**src/rtl/ascon_din_buf.sv**
```systemverilog
// Two-entry staging buffer: packs host words into blocks for the ASCON controller.
// An assembly entry fills while a holding entry presents the previous block.
module ascon_din_buf #(
    parameter int unsigned WORD_W  = 32,
    parameter int unsigned BLOCK_W = 128,
    localparam int unsigned WORDS  = BLOCK_W / WORD_W,
    localparam int unsigned CNT_W  = $clog2(WORDS + 1)
) (
    input  logic               clk,
    input  logic               rst_n,
    input  logic               clear_i,
    input  logic               wr_valid_i,
    input  logic [WORD_W-1:0]  wr_data_i,
    input  logic               wr_last_i,
    output logic               wr_ready_o,
    output logic               blk_valid_o,
    input  logic               blk_ready_i,
    output logic [BLOCK_W-1:0] blk_o,
    output logic [CNT_W-1:0]   blk_words_o,
    output logic               blk_last_o,
    output logic [1:0]         occupancy_o
);

    logic [BLOCK_W-1:0] asm_q, asm_d;
    logic [CNT_W-1:0]   asm_cnt_q, asm_cnt_d;
    logic               asm_full_q, asm_full_d;
    logic               asm_last_q, asm_last_d;

    logic [BLOCK_W-1:0] hold_q, hold_d;
    logic [CNT_W-1:0]   hold_cnt_q, hold_cnt_d;
    logic               hold_last_q, hold_last_d;
    logic               hold_valid_q, hold_valid_d;

    logic hold_free;
    logic transfer;
    logic pop;
    logic accept;

    assign wr_ready_o = ~asm_full_q;
    assign hold_free  = ~hold_valid_q | blk_ready_i;
    assign transfer   = asm_full_q & hold_free;
    assign pop        = hold_valid_q & blk_ready_i & ~transfer;
    // accept never coincides with transfer: transfer needs asm_full_q, accept needs it clear
    assign accept     = wr_valid_i & wr_ready_o;

    always_comb begin
        asm_d        = asm_q;
        asm_cnt_d    = asm_cnt_q;
        asm_full_d   = asm_full_q;
        asm_last_d   = asm_last_q;
        hold_d       = hold_q;
        hold_cnt_d   = hold_cnt_q;
        hold_last_d  = hold_last_q;
        hold_valid_d = hold_valid_q;

        if (transfer) begin
            hold_d       = asm_q;
            hold_cnt_d   = asm_cnt_q;
            hold_last_d  = asm_last_q;
            hold_valid_d = 1'b1;
            asm_d        = '0;
            asm_cnt_d    = '0;
            asm_full_d   = 1'b0;
            asm_last_d   = 1'b0;
        end else if (pop) begin
            hold_valid_d = 1'b0;
        end

        if (accept) begin
            for (int unsigned i = 0; i < WORDS; i++) begin
                if (asm_cnt_q == CNT_W'(i)) begin
                    asm_d[i*WORD_W +: WORD_W] = wr_data_i;
                end
            end
            asm_cnt_d  = asm_cnt_q + CNT_W'(1);
            asm_full_d = (asm_cnt_d == CNT_W'(WORDS)) | wr_last_i;
            asm_last_d = wr_last_i;
        end
    end

    always_ff @(posedge clk) begin
        if (!rst_n || clear_i) begin
            asm_q        <= '0;
            asm_cnt_q    <= '0;
            asm_full_q   <= 1'b0;
            asm_last_q   <= 1'b0;
            hold_q       <= '0;
            hold_cnt_q   <= '0;
            hold_last_q  <= 1'b0;
            hold_valid_q <= 1'b0;
        end else begin
            asm_q        <= asm_d;
            asm_cnt_q    <= asm_cnt_d;
            asm_full_q   <= asm_full_d;
            asm_last_q   <= asm_last_d;
            hold_q       <= hold_d;
            hold_cnt_q   <= hold_cnt_d;
            hold_last_q  <= hold_last_d;
            hold_valid_q <= hold_valid_d;
        end
    end

    assign blk_valid_o = hold_valid_q;
    assign blk_o       = hold_q;
    assign blk_words_o = hold_cnt_q;
    assign blk_last_o  = hold_last_q;
    assign occupancy_o = {1'b0, hold_valid_q} + {1'b0, asm_full_q};

endmodule
```
**config.mk**
```make
export PLATFORM = asap7
export DESIGN_NAME = ascon_din_buf
export DESIGN_NICKNAME = d
export VERILOG_FILES = /design/src/rtl/ascon_din_buf.sv
export SDC_FILE = /design/constraint.sdc
export NUM_CORES = 1
export LEC_CHECK = 0
export BUFFER_PORTS_ARGS = -buffer_cell BUFx3_ASAP7_75t_R
export CORE_MARGIN = 1
export CORE_UTILIZATION = 49
export CORNER = TC
export CTS_CLUSTER_DIAMETER = 10
export DETAILED_ROUTE_END_ITERATION = 16
export PLACE_DENSITY = 0.74
export SYNTH_ARGS = -nofsm -noshare
export SYNTH_HDL_FRONTEND = slang
export SYNTH_SLANG_ARGS = --single-unit
```
**constraint.sdc**
```tcl
# times in ps, capacitances in fF
create_clock -name clk -period 284 [get_ports clk]
set_input_delay 42.6 -clock clk [delete_from_list [all_inputs] [get_ports clk]]
set_output_delay 42.6 -clock clk [all_outputs]
set_load 5 [all_outputs]
```
Word level (Yosys, flattened, before mapping)
Index checks and enable logic that the tools add are counted.

Output and inout bits: 136. Bits of input ports: 38. Word-level logic and storage cells: 41. Register bits: 266.

$add $sub $neg: 2. Bitwise operators: 9. Reductions and logical operators: 5. Eq/ne operators: 4. Mux-type cells: 13.

Operator list (count): two-way mux 128 bit (2); two-way mux 32 bit (4); == test 3 x 2 -> 1 bit (second input constant) (2); two-way mux 3 bit (2); two-way mux 1 bit (5); AND 1 bit (4); nonzero test 2 bit (2); adder 3 x 1 -> 3 bit (second input constant) (1); == test 3 x 1 -> 1 bit (second input constant) (1); == test 3 bit (second input constant) (1); logical NOT 3 bit (1); inverter 1 bit (3); adder 1 x 1 -> 2 bit (1); bitwise OR 1 bit (2); logical NOT 1 bit (1); logical OR 1 bit (1).

Longest topological paths before layout
Gate-level depths: netlist of the first run.

Depth after elaboration: 7. Gate-level depth with buffers: 6. Depth with buffers taken out: 4.

Least setup slack after synthesis of the first run
Ideal clock, no wire load.

Path kind: flip-flop to output port. From: register asm_full_q. To: output occupancy_o[0]. Data required time: 241.4 ps. Stages on the path, launching flop included: 4. Arrival time: 214.8 ps. Setup slack: 26.6 ps. Path buffers: 2. Cell sequence: DFFHQNx1 > BUFx2 > BUFx2 > XOR2x2.

Word-level cells in the longest chain between the ends: 1.

Ends and longest elaborated chain: start, declared (line 26) `logic asm_full_q, asm_full_d;`; start signal, assigned (line 94) `asm_full_q <= asm_full_d;`; adder 1 x 1 -> 2 bit (line 107) `assign occupancy_o = {1'b0, hold_valid_q} + {1'b0, asm_full_q};`; end, declared (line 21) `output logic [1:0] occupancy_o`.

Every way passes these cells.

Worst setup path in the final report of the first run
Same ends and word-level chain as after synthesis.

==> metrics.cfg, run 1 <==
[yosys]
netlist_instances=1268
ys_ff_latch=266
seq_area_frac_synth_pct=48.2
synthesis.nets=1306
yosysUniqueCellTypes=28
synth_area_um2=161
syn_avg_cell_area_um2=0.127
ys_warn_count=1

[route]
drc=0
post_drt_wl_per_cell_um=2.43
vias_per_cell=7.60
route.vias.total=11900
route.m4.wl_um=474
wl_m2_um=1520
wirelength_um=3820
drt_iter0_drc=434
ant_nets=0
firstDrtPassIters=7
dr_wl_m3_um=1720

[die]
start_util_pct=49.9
io_pins=174
die_y_um=20.1
core_um2=322
dieArea_um2=405
die_w_um=20.1
num_rows=66

[timing]
whs_ps=5.04
grt_setup_unrepaired=yes
setup_viol=5
hold_violations=0
skew_ps=8.28
min_period_ps=301
tns_ps=-23.6
tightest_slew_ps=144
maxSlewViolCount=0
slew_headroom_pct=54.9
finalCritPeriodShare_pct=106
layout_setup_ws_ps=-17.1
fmax_mhz=3320

[place]
port_buffers=173
place.gp.congestion=0.559
dpl.hpwl_um=2390

[run_status]
violations=setup timing
outcome=finished with violations

[flow_run]
drv_cap=0

[clocking]
htree_levels=1
clk_latency_ps=104
cts_num_sinks=266
cts_root_buffer=BUFx4
clockBufferDepth=3
path_clk_slew_ps=17
cts_made_buffers=31
cts_tree=built

[pwr]
p_per_area_mw_per_mm2=11900
cellLeakagePower_nw=200
vdd_ir_drop_max_mv=3.79

[min_path]
whs_path_depth=3
hold_path_end=asm_q[42]$_SDFF_PP0_
timing.hold.worst.start=wr_data_i[10]
hp-class=input port to flop

[worst_setup_path]
cpMaxStageDelayCell=DFFHQNx3
rr_endpoint=asm_q[49]$_SDFF_PP0_
r2r_start=asm_full_q$_SDFFE_PP0P_
r2r_cells=7
critPathRequiredTime_ps=241
crit_arrival_ps=259
path_cells=BUFx12f > XOR2x2 > BUFx6f
cp_max_fo=4
max_stage_delay_ps=75
cp_num_buf_inv=2
path_class=flop to primary output
worstSetupStartpointType=flop
path_delay_family=flip-flops
crit_path_end_kind=primary output
reg2reg_slack_ps=-2

[grt]
grt.overflow.total=0
grtUsageTotal_pct=10.9
grt_pass1_wl_um=5750
grt_max_degree=106
grt_pass1_vias=10500

[layout]
num_antenna_cells=0
area_growth_pct=15.0
drive_gt1_share_pct=39.3
num-nets-final=1451

[stage by stage]
step	cells	utilization (%)	power, mW	setup WS [ps]	cell area, um^2
detailed placement	1480	53.9	1.35	24.3	174
CTS	1562	57.0	2.20	-17.6	184
floorplan	1268	-	1.31	26.6	161
global route	1569	57.4	2.25	-25.3	185
finish	1569	57.4	2.21	-17.1	185
global placement	1480	53.9	1.35	27.1	174
[cell usage in the layout, fill, tap and decap left out]
cell	instances
OR2x6	1
OR4x1	2
AND2x2	34
AND4x1	95
BUFx24	2
INVx2	1
BUFx12f	4
AO21x2	94
NOR2x2	1
AND3x1	67
BUFx4f	9
OR3x1	130
NAND2x2	2
OA211x2	132
NAND3x2	1
NAND2x1	8
DFFHQNx1	265
AND3x4	1
BUFx3	184
BUFx10	6
AND2x4	3
BUFx4	4
DFFHQNx3	1
AO32x1	1
BUFx6f	9
INVx1	264
NOR2x1	3
AO21x1	35
AOI21x1	2
XOR2x2	1
BUFx8	28
BUFx16f	1
OA21x2	3
INVx3	2
BUFx2	39
AND4x2	2
[registers in the layout (all words and copies together), names as in the netlist]
name and cells:
asm_last_q 1, asm_full_q 1, asm_cnt_q 3, blk_last_o 1
blk_o 128, asm_q 128, blk_valid_o 1, blk_words_o 3
[per-layer routing]
| metal | track usage (%) | vias to the layer above |
|---|---|---|
| M4 | 2.79 | 126 |
| M3 | 20.2 | 928 |
| M5 | 2.06 | 2 |
| M2 | 28.3 | 6337 |
| M7 | 0 | - |
| M1 | - | 4529 |
| M6 | 0 | 0 |
[cell type report]
cell class              count  area, um^2
fillers                  1637         137
flip-flops and latches    266        77.6
multi-input cells         618        61.7
repair buffers            231        22.4
inverters                 265        11.6
clock buffers              55        7.70
well taps                 132        3.85
clock inverters             2       0.146
[report_power, final]
group	leakage, nW	internal [mW]	total, mW	switching [mW]
sequential	58.5	1.14	1.14	0.00486
clock	10.1	0.492	0.883	0.391
combinational	132	0.0744	0.184	0.109
total	200	1.70	2.21	0.505
[cells by family (layout without fill, tap and decap cells)]
family	count (synthesis)	count (layout)	synth area share, %
flip-flops	266	266	48.2
XOR/XNOR	1	1	0.0997
AO/OA/AOI/OAI	267	267	17.8
buffers and inverters	384	553	13.5
AND/OR/NAND/NOR	350	350	20.3
[cell usage after synthesis, drive strengths merged]
cell type / n / area [um^2]
AO32: 1 / 0.117
OR4: 2 / 0.204
OR2: 1 / 0.175
BUF: 119 / 10.1
AO21: 129 / 12.7
NAND3: 1 / 0.292
XOR2: 1 / 0.160
OA211: 132 / 15.4
AND3: 68 / 6.07
AOI21: 2 / 0.233
AND2: 37 / 3.30
INV: 265 / 11.6
NAND2: 10 / 0.991
NOR2: 4 / 0.408
OR3: 130 / 11.4
AND4: 97 / 9.93
DFFHQN: 266 / 77.6
OA21: 3 / 0.306
[worst reg2reg max path, stage delays in order (launching register included)]
cell and delay (ps):
DFFHQNx3 75, BUFx3 26, BUFx3 25, AND3x4 33, NAND3x2 22, BUFx12f 24, AND4x1 49, AO21x2 18
[how the worst max path moves through the flow]
stage / startpoint / to / slack [ps] / depth (start not counted)
after floorplan: asm_full_q$_SDFFE_PP0P_ / occupancy_o[0] / 27 / 3
after global placement: asm_full_q$_SDFFE_PP0P_ / asm_q[12]$_SDFF_PP0_ / 27 / 3
after detailed placement: blk_valid_o$_SDFFE_PP0P_ / asm_q[60]$_SDFF_PP0_ / 24 / 5
after CTS: asm_full_q$_SDFFE_PP0P_ / occupancy_o[0] / -18 / 3
after global routing: asm_full_q$_SDFFE_PP0P_ / occupancy_o[0] / -25 / 3
final: asm_full_q$_SDFFE_PP0P_ / occupancy_o[0] / -17 / 3
[repair_timing]
item / in CTS / in global routing
setup buffers: 4 / 0
hold endpoints to repair: 53 / 14
cloned: 1 / 1
resized for setup: 11 / 6
endpoints found under the setup margin: 3 / 39
hold buffers: 20 / 6
pin swaps: 1 / 1
Note: power is estimated with default switching activity, not from simulation.
==> inputs of run 2 (changes only) <==
--- a/config.mk
+++ b/config.mk
@@ -5,13 +5,14 @@
 export SDC_FILE = /design/constraint.sdc
 export NUM_CORES = 1
 export LEC_CHECK = 0
+export ABC_AREA = 1
 export BUFFER_PORTS_ARGS = -buffer_cell BUFx3_ASAP7_75t_R
 export CORE_MARGIN = 1
 export CORE_UTILIZATION = 49
 export CORNER = TC
 export CTS_CLUSTER_DIAMETER = 10
 export DETAILED_ROUTE_END_ITERATION = 16
-export PLACE_DENSITY = 0.74
+export PLACE_DENSITY = 0.73
 export SYNTH_ARGS = -nofsm -noshare
 export SYNTH_HDL_FRONTEND = slang
 export SYNTH_SLANG_ARGS = --single-unit
==> run 2 against run 1 <==
Net effect:
- the flow still finishes with violations (setup timing)
- via count up 8.2%
- clock skew down 1.1 ps
- die area up 21%
- wire length up 12%
- register-to-register slack worse by 12 ps
- synthesized area up 24%
- sequential power about the same
- power up 3.2%
- synthesized cell count up 19%
- global-route usage down 0.42 points
- first-iteration DRC count down 39%
- critical path type is now flop to flop
- largest cell class is now multi-input combinational cells
==> metrics.cfg, run 2 <==
[route]
post_drt_wl_per_cell_um=2.33
vias_per_cell=7.06
route.vias.total=12900
drc=0
firstDrtPassIters=4
drt_iter0_drc=264
wirelength_um=4270
ant_nets=0

[clocking]
cts_tree=built
clockBufferDepth=3
cts_root_buffer=BUFx4
clk_latency_ps=93
path_clk_slew_ps=16
htree_levels=2
cts_num_sinks=266
cts_made_buffers=34

[timing]
tightest_slew_ps=242
skew_ps=7.15
setup_viol=28
hold_violations=0
tns_ps=-233
slew_headroom_pct=24.4
fmax_mhz=3360
whs_ps=6.36
maxSlewViolCount=0
min_period_ps=298
layout_setup_ws_ps=-14.0
finalCritPeriodShare_pct=105
grt_setup_unrepaired=yes

[yosys]
synth_common_cells=AOI21x1, INVx1, DFFHQNx1
ys_warn_count=1
synth_top_flop_cell=DFFHQNx1
yosysUniqueCellTypes=21
async_reset_ff_share_pct=0
synth.top_cell.area_share_pct=38.9
seq_area_frac_synth_pct=38.9
synthesis.nets=1542
synth_most_common_cell=AOI21x1
synth_area_leaders=DFFHQNx1, AOI21x1, NAND3x1, OA21x2, INVx1
synth_top_area_cell=DFFHQNx1
netlist_instances=1504
synth_area_um2=199
ys_ff_latch=266
syn_avg_cell_area_um2=0.133

[worst_setup_path]
path_class=flop to flop
critPathRequiredTime_ps=365
cp_max_fo=128
crit_arrival_ps=379
crit_path_end_kind=flop
worstSetupStartpointType=flop

[place]
dp.cells=1726
dpl.hpwl_um=2950
pre_cts_ws_ps=19.4
dpl_cell_area_um2=211
place.gp.congestion=0.556
port_buffers=173

[layout]
fin_util_pct=55.2
num_antenna_cells=0
num-nets-final=1695
layout_common_cells=AOI21x1, INVx1, DFFHQNx1, BUFx3, OA21x2
area_growth_pct=11.3
final_cells=1827
drive_gt1_share_pct=28.6
final_common_cell=AOI21x1
fin_area_um2=222

[pwr]
power_mw=2.28
vdd_ir_drop_max_mv=3.42
p_per_area_mw_per_mm2=10300
cellLeakagePower_nw=213

[grt]
grt_pass1_vias=12000
grt.overflow.total=0
grtUsageTotal_pct=10.5
grt_pass1_wl_um=6520
grt_max_degree=129

[flow_run]
drv_cap=0

[min_path]
hp-class=input port to flop

[die]
io_pins=174
core_um2=402
start_util_pct=49.6
dieArea_um2=492
die_y_um=22.2
die_w_um=22.2
num_rows=74

[run_status]
outcome=finished with violations
violations=setup timing

run 2: cell types whose count changed after synthesis, moves of 66 or more:
| cell | previous run | this run |
|---|---|---|
| OA21x2 | 3 | 133 |
| NAND3x1 | 0 | 131 |
| AO21x2 | 94 | 0 |
| OA211x2 | 132 | 0 |
| OR3x1 | 130 | 0 |
| AND3x1 | 67 | 1 |
| AND4x1 | 95 | 0 |
| AOI21x1 | 2 | 394 |
| NAND2x1 | 8 | 132 |
run 2: cell families after synthesis:
kind of cell | after synthesis | synth area share (%)
XOR/XNOR | 2 | 0.161
AO/OA/AOI/OAI | 529 | 30.0
AND/OR/NAND/NOR | 276 | 17.1
buffers and inverters | 431 | 13.9
flip-flops | 266 | 38.9
run 2: worst paths after layout:
path / start / end / slack (ps) / cells after the start
worst max-delay path: asm_full_q$_SDFFE_PP0P_ / asm_q[62]$_SDFF_PP0_ / -14 / 6
worst min-delay path: wr_data_i[31] / asm_q[95]$_SDFF_PP0_ / 6 / 4
worst max register to register: asm_full_q$_SDFFE_PP0P_ / asm_q[62]$_SDFF_PP0_ / -14 / 6
worst min register to register: asm_q[29]$_SDFF_PP0_ / blk_o[29]$_SDFFE_PP0P_ / 66 / 2
run 2: area by class of cell:
cell class / count / area (um^2)
Multi-Input combinational cell: 807 / 94.2
Tap cell: 148 / 4.32
Clock inverter: 2 / 0.190
Inverter: 271 / 12.0
Sequential cell: 266 / 77.6
Clock buffer: 56 / 7.89
Timing Repair Buffer: 277 / 25.9
Fill cell: 2079 / 180
run 2: per-layer routing:
metal | up-vias | routed length [um] | track usage, %
M5 | 6 | 170 | 2.75
M4 | 162 | 353 | 2.29
M1 | 5069 | - | -
M2 | 7034 | 1680 | 25.3
M7 | - | 0 | 0.0462
M3 | 631 | 2060 | 20.8
M6 | 0 | 7 | 0
run 2: worst max-delay path, stage by stage, from the launching register on:
cell,delay (ps)
DFFHQNx2,62
BUFx3,29
INVx5,10
BUFx24,43
AOI21x1,34
NAND2x1,24
AOI21x1,11
run 2: where the power goes:
part	total, mW	switching [mW]	internal [mW]	leakage [nW]
sequential	1.14	0.0113	1.13	58.4
clock	0.906	0.399	0.506	10.4
combinational	0.229	0.158	0.0708	145
total	2.28	0.569	1.71	213
run 2: timing repair:
| action | 4_1_cts | 5_1_grt |
|---|---|---|
| pin swaps | 0 | 1 |
| endpoints found under the setup margin | 2 | 1 |
| hold endpoints to repair | 131 | 3 |
| setup buffers | 2 | 0 |
| hold buffers | 38 | 3 |
| cloned | 0 | 0 |
| gates resized for setup | 5 | 0 |
==> inputs of run 3 (changes only) <==
--- a/config.mk
+++ b/config.mk
@@ -12,7 +12,9 @@
 export CORNER = TC
 export CTS_CLUSTER_DIAMETER = 10
 export DETAILED_ROUTE_END_ITERATION = 16
+export GPL_TIMING_DRIVEN = 0
 export PLACE_DENSITY = 0.73
+export SETUP_SLACK_MARGIN = 40.0
 export SYNTH_ARGS = -nofsm -noshare
 export SYNTH_HDL_FRONTEND = slang
 export SYNTH_SLANG_ARGS = --single-unit
==> run 3 against run 2 <==
Net effect:
- the flow still finishes with violations (setup timing)
- design area increased by 26%
- power increased by 4.5%
- register-to-register slack improved by 8 ps
- maximum frequency increased by 2.5%
- critical path depth decreased by 3
- sequential share of layout area decreased by 7.3 points
==> metrics.cfg, run 3 (synthesis results as in run 2) <==
[run_status]
outcome=finished with violations
violations=setup timing

[timing]
layout_setup_ws_ps=-6.66
finalCritPeriodShare_pct=102
hold_violations=0
setup_viol=19
whs_ps=3.55
tns_ps=-45.3
tightest_slew_ps=110
grt_setup_unrepaired=yes
skew_ps=8.28
min_period_ps=291
slew_headroom_pct=65.7
fmax_mhz=3440
maxSlewViolCount=0

[pwr]
cellLeakagePower_nw=323
vdd_ir_drop_max_mv=3.99
p_comb_share_pct=16.1
p_sw_share_pct=26.4
p_per_area_mw_per_mm2=8490
p_int_mw=1.75
pwr-share-seq_pct=47.9
pwr-share-clk_pct=36.0
total_switching_power_mw=0.629

[die]
io_pins=174
num_rows=74
die_y_um=22.2
dieArea_um2=492
core_um2=402
die_w_um=22.2
start_util_pct=49.6

[layout]
fin_util_pct=69.7
layout_common_cells=AOI21x1, BUFx3, INVx1, DFFHQNx1, OA21x2
num_antenna_cells=0
final_common_cell=AOI21x1
num-nets-final=1984
final_cells=2118
seqCellArea_um2=77.6
area_growth_pct=40.7
num-fill-cells=1734
drive_gt1_share_pct=49.3
multiInputGateArea_um2=113

[clocking]
htree_levels=1
cts_tree=built
cts_root_buffer=BUFx4
path_clk_slew_ps=16
cts_num_sinks=266
clockBufferDepth=3
clk_latency_ps=106
cts_made_buffers=31

[route]
post_drt_wl_per_cell_um=2.41
drt_iter0_drc=270
drc=0
ant_nets=0
firstDrtPassIters=4
route.vias.total=14500
vias_per_cell=6.85
wirelength_um=5110

[place]
dp.cells=1793
place.gp.congestion=0.566
dpl.hpwl_um=3190
port_buffers=141

[worst_setup_path]
worstSetupStartpointType=flop
path_class=flop to primary output
critPathRequiredTime_ps=241
crit_arrival_ps=248
cp_max_fo=4
crit_path_end_kind=primary output

[min_path]
hp-class=input port to flop

[grt]
grt_pass1_wl_um=7330
grtUsageTotal_pct=11.9
grt_max_degree=16
grt_pass1_vias=13200
grt.overflow.total=0

[flow_run]
drv_cap=0

## run 3: power groups by stage
stage	registers [mW]	clock network, mW	logic [mW]
floorplan	1.18	0	0.201
global placement	1.18	0	0.243
finish	1.14	0.857	0.385
detailed placement	1.18	0	0.244
global route	1.14	0.898	0.394
CTS	1.14	0.859	0.348
## run 3: area by class of cell
cell class	instances	area share, %
multi-input cells	807	40.1
flip-flops and latches	266	27.6
plain buffers	160	7.68
clock buffers	55	2.60
well taps	148	1.54
repair buffers	409	16.1
clock inverters	2	0.0519
inverters	271	4.25
## run 3: path summary, 6_finish.rpt
path	slack (ps)	cells past startpoint	start	end
max	-7	3	asm_full_q$_SDFFE_PP0P_	occupancy_o[0]
min	4	4	wr_data_i[3]	asm_q[35]$_SDFF_PP0_
max reg2reg	-6	11	asm_full_q$_SDFFE_PP0P_	asm_q[32]$_SDFF_PP0_
min reg2reg	67	2	asm_q[94]$_SDFF_PP0_	blk_o[94]$_SDFFE_PP0P_
## run 3: metal layers
layer	up-vias	GRT usage [%]	wire, um
M1	5565	-	-
M4	162	3.53	469
M6	0	0	0
M5	0	1.95	165
M2	8015	26.7	1790
M7	-	0	0
M3	770	25.4	2680
## run 3: metrics by stage
step / instance area, um^2 / power [mW] / worst slack (ps)
6_report: 281 / 2.38 / -6.66
5_1_grt: 281 / 2.43 / -16.0
3_5_place_dp: 220 / 1.42 / 8.88
3_3_place_gp: 220 / 1.42 / 8.46
2_1_floorplan: 203 / 1.38 / 13.1
4_1_cts: 264 / 2.35 / -8.90
## run 3: worst max-delay path, cell delays in order, from the launching register on
cell      delay (ps)
DFFHQNx2          64
BUFx6f            24
XOR2x2            35
BUFx6f            20
## run 3: timing repair
| action | in CTS | in global routing |
|---|---|---|
| resized for setup | 380 | 71 |
| gates cloned | 44 | 8 |
| endpoints found under the hold margin | 131 | 6 |
| hold buffers | 44 | 6 |
| setup endpoints to repair | 390 | 401 |
| setup buffers | 49 | 117 |
| pin swaps | 119 | 69 |
